`src/rtl/mux_pkg.sv`:
```
// Shared definitions for the channel multiplexer/arbiter: mode encodings
// and the ceil-log2 helper used to size channel indices.
package mux_pkg;

    typedef enum logic {
        MODE_FIXED = 1'b0,
        MODE_RR    = 1'b1
    } mode_e;

    // Ceiling log2, minimum 1 so a select port is never zero-width.
    function automatic int clog2(input int n);
        int r;
        r = 0;
        while ((1 << r) < n) begin
            r = r + 1;
        end
        if (r < 1) begin
            r = 1;
        end
        return r;
    endfunction

endpackage

```
`src/rtl/rr_grant.sv`:
```
// Combinational round-robin grant: scans the request vector upward from
// ptr+1 (wrapping) and returns the first requester as one-hot and index.
module rr_grant
    import mux_pkg::*;
#(
    parameter int NCH  = 4,
    parameter int SELW = 2
) (
    input  logic [NCH-1:0]  req,
    input  logic [SELW-1:0] ptr,
    output logic [NCH-1:0]  grant,
    output logic [SELW-1:0] idx,
    output logic            any
);

    // First requester after ptr wins; NCH is a power of two so the
    // SELW-bit addition wraps modulo NCH on its own.
    always_comb begin
        logic [SELW-1:0] cand;
        grant = '0;
        idx   = '0;
        any   = 1'b0;
        cand  = '0;
        for (int unsigned off = 0; off < NCH; off++) begin
            cand = ptr + SELW'(off + 1);
            if (!any && req[cand]) begin
                any         = 1'b1;
                grant[cand] = 1'b1;
                idx         = cand;
            end
        end
    end

endmodule

```
`src/rtl/mux_arb_rr.sv`:
```
// N-channel to one multiplexer with fixed-select or round-robin arbitration
// and a single registered output stage with valid/ready handshake.
module mux_arb_rr
    import mux_pkg::*;
#(
    parameter int WIDTH = 3,
    parameter int NCH   = 4,
    localparam int SELW = clog2(NCH)
) (
    input  logic                   clk,
    input  logic                   rst_n,
    input  logic [NCH*WIDTH-1:0]   in_data,
    input  logic [NCH-1:0]         in_valid,
    output logic [NCH-1:0]         in_ready,
    input  logic                   mode,
    input  logic [SELW-1:0]        sel,
    output logic [WIDTH-1:0]       out_data,
    output logic [SELW-1:0]        out_ch,
    output logic                   out_valid,
    input  logic                   out_ready
);

    mode_e           mode_q;
    logic            can_load;
    logic            transfer;
    logic [SELW-1:0] ptr;
    logic [NCH-1:0]  rr_gnt;
    logic [SELW-1:0] rr_idx;
    logic            rr_any;
    logic [SELW-1:0] sel_idx;
    logic [WIDTH-1:0] sel_data;

    assign mode_q   = mode_e'(mode);
    assign can_load = !out_valid || out_ready;
    assign transfer = |(in_valid & in_ready);

    rr_grant #(
        .NCH  (NCH),
        .SELW (SELW)
    ) u_rr_grant (
        .req   (in_valid),
        .ptr   (ptr),
        .grant (rr_gnt),
        .idx   (rr_idx),
        .any   (rr_any)
    );

    // Per-channel accept: one bit at most, and none while held in reset.
    always_comb begin
        in_ready = '0;
        sel_idx  = sel;
        if (mode_q == MODE_RR) begin
            sel_idx = rr_idx;
            if (rst_n && can_load && rr_any) begin
                in_ready = rr_gnt;
            end
        end else begin
            for (int unsigned k = 0; k < NCH; k++) begin
                in_ready[k] = rst_n && can_load && (SELW'(k) == sel);
            end
        end
    end

    // Data of the channel being granted this cycle.
    always_comb begin
        sel_data = '0;
        for (int unsigned k = 0; k < NCH; k++) begin
            if (SELW'(k) == sel_idx) begin
                sel_data = in_data[k*WIDTH +: WIDTH];
            end
        end
    end

    // Output register and round-robin pointer; ptr starts at NCH-1 so
    // channel 0 is first in line after reset.
    always_ff @(posedge clk or negedge rst_n) begin
        if (!rst_n) begin
            out_valid <= 1'b0;
            out_data  <= '0;
            out_ch    <= '0;
            ptr       <= '1;
        end else if (transfer) begin
            out_valid <= 1'b1;
            out_data  <= sel_data;
            out_ch    <= sel_idx;
            if (mode_q == MODE_RR) begin
                ptr <= rr_idx;
            end
        end else if (out_ready) begin
            out_valid <= 1'b0;
        end
    end

endmodule

```
`config.mk`:
```
export PLATFORM = asap7
export DESIGN_NAME = mux_arb_rr
export DESIGN_NICKNAME = d
export VERILOG_FILES = /design/src/rtl/mux_pkg.sv /design/src/rtl/rr_grant.sv /design/src/rtl/mux_arb_rr.sv
export SDC_FILE = /design/constraint.sdc
export NUM_CORES = 1
export LEC_CHECK = 0
export ABC_AREA = 1
export BUFFER_PORTS_ARGS = -buffer_cell BUFx3_ASAP7_75t_R
export CORE_UTILIZATION = 35
export CORNER = BC
export CTS_BUF_LIST = BUFx4_ASAP7_75t_R BUFx8_ASAP7_75t_R BUFx16f_ASAP7_75t_R
export DETAILED_ROUTE_END_ITERATION = 7
export GPL_TIMING_DRIVEN = 0
export PLACE_DENSITY = 0.62
export RECOVER_POWER = 50
export SYNTH_ARGS = -nofsm -noshare
export SYNTH_HDL_FRONTEND = slang
export SYNTH_HIERARCHICAL = 1
export SYNTH_MINIMUM_KEEP_SIZE = 0
export SYNTH_SLANG_ARGS = --single-unit
```
`constraint.sdc`:
```
# times in ps, capacitances in fF
create_clock -name clk -period 810 [get_ports clk]
set_input_delay 121.5 -clock clk [delete_from_list [all_inputs] [get_ports clk]]
set_output_delay 121.5 -clock clk [all_outputs]
set_load 1 [all_outputs]
```
==> results of run 1 <==
## state kept, by name (all words and copies together) (netlist names)
signal	count
out_data	3
ptr	2
out_ch	2
out_valid	1
## metal layers
metal | vias to the layer above | routed length, um | share of wire [%]
M1 | 696 | - | -
M2 | 825 | 171 | 44
M3 | 61 | 174 | 45
M4 | 18 | 21 | 5.5
M5 | 0 | 18 | 4.7
M6 | 0 | 0 | 0
M7 | - | 0 | 0
## worst max-delay path, cell delays in order
cell and delay [ps]:
BUFx3 16, NAND2x1 10, AOI21x1 18, NOR2x2 19, INVx2 16, NOR3x2 24
NAND3x1 16, NAND2x1 11, NAND3x1 16, AOI21x1 16, BUFx3 18
## power breakdown
part / internal, mW / switching (mW)
logic: 0.0791 / 0.145
clock network: 0.00880 / 0.00462
registers: 0.0245 / 0.00361
## cell families after synthesis
family	after synthesis	synth area share [%]
and+or+nand+nor	108	53.0
buffers and inverters	44	11.8
AOI/OAI and AO/OA	41	20.2
DFF	8	13.3
xor gates and xnor gates	2	1.47
other	1	0.192
## placed cells by master, fill, tap and decap left out, types with 4 or more instances in the layout
cell / count
INVx1: 32
NOR2x1: 27
TIEHIx1: 8
NAND2x2: 12
DFFASRHQNx1: 8
AO21x1: 6
OA21x2: 4
NOR3x1: 5
OAI21x1: 18
BUFx2: 7
AOI21x1: 12
NAND3x1: 13
NAND2x1: 42
BUFx3: 24
## stage by stage
| stage | instance area (um^2) | power (mW) |
|---|---|---|
| floorplan | 23.1 | 0.228 |
| global placement | 27.2 | 0.256 |
| detailed placement | 27.2 | 0.256 |
| CTS | 27.5 | 0.270 |
| global route | 27.4 | 0.278 |
| finish | 27.4 | 0.266 |
## layout make-up
cell class	instances	area share (%)
plain buffers	7	3.46
clock buffers	3	1.12
inverters	37	6.33
multi-input cells	151	62.0
flip-flops and latches	8	11.1
well taps	58	6.17
tie cells	8	1.28
repair buffers	28	8.61
## how the worst max path moves through the flow
stage	end	slack, ps	cells past startpoint
2_1_floorplan	in_ready[3]	431	8
3_3_place_gp	in_ready[2]	384	11
3_5_place_dp	in_ready[2]	383	11
4_1_cts	in_ready[2]	383	11
5_1_grt	in_ready[2]	374	11
6_report	in_ready[2]	383	11
==> summary.md, run 1 <==
| Metric | Value |
|---|---|
| Syn Area/Cell | `0.112 um^2` |
| Worst-path maximum fanout | `6` |
| Area contributors post-synth | `NAND2x1, DFFASRHQNx1, NOR2x1` |
| Distinct cells, synth | `28` |
| Min Hold Slack | `38.6 ps` |
| Peak VDD IR | `1.78 mV` |
| Period utilisation layout | `52.8%` |
| Count leader, synth | `NAND2x1` |
| Register area share after synthesis | `13.3%` |
| Die Wd | `10.1 um` |
| FMAX | `2340 MHz` |
| Multi-input logic area | `17.0 um^2` |
| Input/output buffers | `28` |
| Max_slew headroom | `77.2%` |
| Gp weighted congestion | `0.535` |
| Leakage | `15.7 nW` |
| Count of hold buffers inserted by post-cts repair | `0` |
| Global routing M3 resource utilization | `8.94%` |
| Crit end category | `output pin` |
| Worst r2r src | `ptr[0]` |
| Initial Util | `36.4%` |
| Core Footprint | `62.6 um^2` |
| Yosys top cell area share | `16.1%` |
| GRT Total Usage | `4.87%` |
| Area Growth Syn to Fin | `20.5%` |
| Req. time, crit path | `689 ps` |
| Worst-path clk slew | `9 ps` |
| Post-synth top cells | `NAND2x1, INVx1, NOR2x1, OAI21x1, NAND3x1` |
| RR Endpoint | `out_data[1]` |
| Final core utilization | `43.8%` |
| Largest net degree at the start of global routing | `11` |
| Total global routing overflow | `0` |
| GRT M2 Usage | `11.7%` |
| Final net count | `266` |
| Fin crit period | `427 ps` |
| Worst hold path class | `reg -> reg` |
| Avg WL per Cell | `1.28 um` |
| CTS tree | `built` |
| Top_reg_cell synth | `DFFASRHQNx1` |
| Clk sink count | `8` |
| Number of fillers in the final layout | `357` |
| First-pass GRT wire length | `633 um` |
| IO Count | `32` |
| Post-CTS Resized | `0` |
| Vias in the first global route | `1,522` |
| Clock Skew | `0.843 ps` |
| CTS Buffer Depth | `2` |
| Reg2Reg Depth | `15` |
| Critical path arrival | `306 ps` |
| CTS Root Cell | `BUFx4` |
| Register area | `3.03 um^2` |
| Post-Route WL | `385 um` |
| Worst-skew pair later-pin latency | `34 ps` |
| HP Start | `out_ch[0]` |
| Number of cell rows | `29` |
| GR peak layer | `M2` |
| RSZ-0062 raised after global routing | `no` |
| DR pass1 iterations | `3` |
| Yosys reg bits | `8` |
| Final worst setup slack | `383 ps` |
| Num CTS Buffers | `3` |
| CP startpoint | `in_valid[2]` |
| Post-synthesis cell area | `22.8 um^2` |
| Die height | `10.1 um` |
| DP HPWL | `343 um` |
| DR vias/cell | `5.33` |
| Worst setup path class | `in -> out` |
| DP Cell Count | `297` |
| DRT iter0 DRCs | `29` |
| FFs w/ async S/R, synth | `100%` |
| Post-CTS setup buffer count | `0` |
| Cell taking the most area after synthesis | `NAND2x1` |
| Post-route ant nets | `0` |
| # Max-Cap Violations | `0` |
| M4 usage | `1.22%` |
| Least-Margin Pin Slew | `72.9 ps` |
| Setup violators final | `0` |
| Critical Path Source Type | `input pin` |
| Final hold vios | `0` |
| # DRC | `0` |
| Dpl ws | `383 ps` |
| Antenna cells | `0` |
| Run status | `completed` |
| Fin Setup TNS | `0 ps` |
| Hold path cells | `1` |
| Die ar. | `101 um^2` |
| PD cells | `9700 nW/um^2` |
| Share of layout cells above drive strength 1 | `27.7%` |
| Post-synthesis instance total | `204` |
| Routed vias | `1,600` |
| Final Max Tran Viols | `0` |
| R2R Setup Slk | `480 ps` |
| Non-Filler Instances | `300` |
| Synth Warn # | `33` |
| # H-tree levels | `1` |
| WHS Endpoint | `out_ch[0]` |
No activity file was read; power rests on OpenSTA's default activity.
==> run 2: changes to the inputs <==
PLACE_DENSITY = 0.64   (was 0.62)
clock period = 370 ps   (was 810 ps; I/O delays follow)
==> summary.md, run 2 (same netlist as run 1, synthesis figures left out) <==
| Metric | Value |
|---|---|
| First-pass GRT wire length | `661 um (was 633 um)` |
| Post-CTS Resized | `0 (unchanged)` |
| Worst hold path class | `in -> async (was reg -> reg)` |
| Number of cell rows | `29 (unchanged)` |
| # DRC | `0 (unchanged)` |
| CTS Buffer Depth | `2 (unchanged)` |
| Antenna cells | `0 (unchanged)` |
| CP most frequent cell | `NAND2x1` |
| Initial Util | `36.4% (unchanged)` |
| PD cells | `21,300 nW/um^2 (was 9700 nW/um^2)` |
| Avg WL per Cell | `1.29 um (was 1.28 um)` |
| Most common cell after layout, fill and taps aside | `NAND2x1 (unchanged)` |
| Final net count | `266 (unchanged)` |
| Biggest regs | `out_data: 3 flops, out_ch: 2 flops, ptr: 2 flops (unchanged)` |
| Largest Register | `out_data (unchanged)` |
| Run status | `completed (unchanged)` |
| Critical Path Source Type | `register (was input pin)` |
| Non-Filler Instances | `300 (unchanged)` |
| DRT iter0 DRCs | `20 (was 29)` |
| Worst-path cell with the longest stage delay | `DFFASRHQNx1 (was NOR3x2)` |
| Area Growth Syn to Fin | `20.5% (unchanged)` |
| CTS Root Cell | `BUFx4 (unchanged)` |
| Setup violators final | `0 (unchanged)` |
| Req. time, crit path | `315 ps (was 689 ps)` |
| Final Max Tran Viols | `0 (unchanged)` |
| DR pass1 iterations | `4 (was 3)` |
| Max reg flops | `3 (unchanged)` |
| Die ar. | `101 um^2 (unchanged)` |
| Clk sink count | `8 (unchanged)` |
| DP HPWL | `346 um (was 343 um)` |
| Total global routing overflow | `0 (unchanged)` |
| Worst-path maximum fanout | `10 (was 6)` |
| Post-route ant nets | `0 (unchanged)` |
| Max_slew headroom | `76.6% (was 77.2%)` |
| Number of fillers in the final layout | `337 (was 357)` |
| Die height | `10.1 um (unchanged)` |
| Fin Setup TNS | `0 ps (unchanged)` |
| Worst setup path class | `reg -> out (was in -> out)` |
| CTS tree | `built (unchanged)` |
| GRT Total Usage | `5.06% (was 4.87%)` |
| RSZ-0062 raised after global routing | `no (unchanged)` |
| # H-tree levels | `1 (unchanged)` |
| Share of layout cells above drive strength 1 | `27.7% (unchanged)` |
| Routed vias | `1,593 (was 1,600)` |
| Num CTS Buffers | `3 (unchanged)` |
| CP Cell Sequence | `INVx1 -> BUFx6f -> NAND2x1 -> OAI21x1 -> NAND2x1 -> NAND2x1 -> OR4x1 -> BUFx2 -> NAND3x1 -> AOI21x1 -> BUFx3 (was BUFx3 -> NAND2x1 -> AOI21x1 -> NOR2x2 -> INVx2 -> NOR3x2 -> NAND3x1 -> NAND2x1 -> NAND3x1 -> AOI21x1 -> BUFx3)` |
| Vias in the first global route | `1,553 (was 1,522)` |
| Largest stage delay, worst path | `40 ps (was 24 ps)` |
| Most frequent cells in the layout | `NAND2x1, INVx1, NOR2x1 (unchanged)` |
| Post-CTS setup buffer count | `0 (unchanged)` |
| DP Cell Count | `297 (unchanged)` |
| Die Wd | `10.1 um (unchanged)` |
| Worst-skew pair later-pin latency | `34 ps (about the same)` |
| Crit end category | `output pin (unchanged)` |
| Leakage | `15.7 nW (unchanged)` |
| Count of hold buffers inserted by post-cts repair | `0 (unchanged)` |
| Final hold vios | `0 (unchanged)` |
| Critical path arrival | `292 ps (was 306 ps)` |
| Input/output buffers | `28 (unchanged)` |
| Gp weighted congestion | `0.549 (was 0.535)` |
| Period utilisation layout | `94.0%` |
| # Max-Cap Violations | `0 (unchanged)` |
| Clock Skew | `0.876 ps (was 0.843 ps)` |
| Core Footprint | `62.6 um^2 (unchanged)` |
| Least-Margin Pin Slew | `74.9 ps (was 72.9 ps)` |
| Post-Route WL | `386 um (was 385 um)` |
| Largest net degree at the start of global routing | `11 (unchanged)` |
| Peak VDD IR | `4.02 mV (was 1.78 mV)` |
| FMAX | `2880 MHz` |
| IO Count | `32 (unchanged)` |
| Fin crit period | `348 ps` |
| DR vias/cell | `5.31 (was 5.33)` |
| Worst-path clk slew | `10 ps (was 9 ps)` |
[run 2: cell counts in the layout (fill, tap and decap cells not counted)]
No cell type changed its count.
[run 2: layout make-up]
| cell class | count | area, um^2 | share of cell area (%) |
|---|---|---|---|
| Tie cell | 8 | 0.350 | 1.28 |
| Multi-Input combinational cell | 151 | 17.0 | 62.0 |
| Inverter | 37 | 1.74 | 6.33 |
| Clock buffer | 3 | 0.306 | 1.12 |
| Timing Repair Buffer | 28 | 2.36 | 8.61 |
| Tap cell | 58 | 1.69 | 6.17 |
| Sequential cell | 8 | 3.03 | 11.1 |
| Buffer | 7 | 0.948 | 3.46 |
[run 2: metrics by stage]
step	area [um^2]	total power, mW	hold WS, ps	worst slack [ps]	util (%)
final	27.4	0.584	20.5	22.3	43.8
after global routing	27.4	0.612	20.7	12.0	43.8
after CTS	27.5	0.592	15.8	23.6	44.0
after detailed placement	27.2	0.562	38.8	43.3	43.5
after global placement	27.2	0.559	37.9	43.5	43.5
after floorplan	23.1	0.498	29.7	64.0	-
[run 2: path summary, 6_finish.rpt]
| kind | start | endpoint | slack, ps | cells past startpoint |
|---|---|---|---|---|
| worst min-delay path | rst_n | out_data[2] | 20 | 1 |
| worst max register to register | ptr[0] | out_data[1] | 37 | 17 |
| max in group asynchronous | rst_n | ptr[0] | 327 | 1 |
| min in group clk | out_ready | out_valid | 28 | 2 |
| worst min register to register | out_ch[1] | out_ch[1] | 39 | 1 |
| worst max-delay path | ptr[0] | in_ready[2] | 22 | 11 |
[run 2: worst max-delay path, delay by kind of cell, from the launching register on]
| family | cells | cell delay (ps) |
|---|---|---|
| compound gates | 2 | 32 |
| flops | 1 | 40 |
| simple gates | 5 | 90 |
| buf+inv | 4 | 89 |
[run 2: where the power goes]
part,switching [mW],leakage (nW),internal [mW]
Combinational,0.318,14.6,0.173
Clock,0.0110,0.228,0.0193
Sequential,0.00843,0.904,0.0537
Total,0.338,15.7,0.246
[run 2: layer usage]
metal  vias to the layer above  wire length (um)  GRT usage [%]
M4                          23                16           1.14
M7                           -                 0              0
M1                         697                 -              -
M6                           0                 0              0
M2                         822               170           12.4
M3                          51               176           9.01
M5                           0                23           2.24
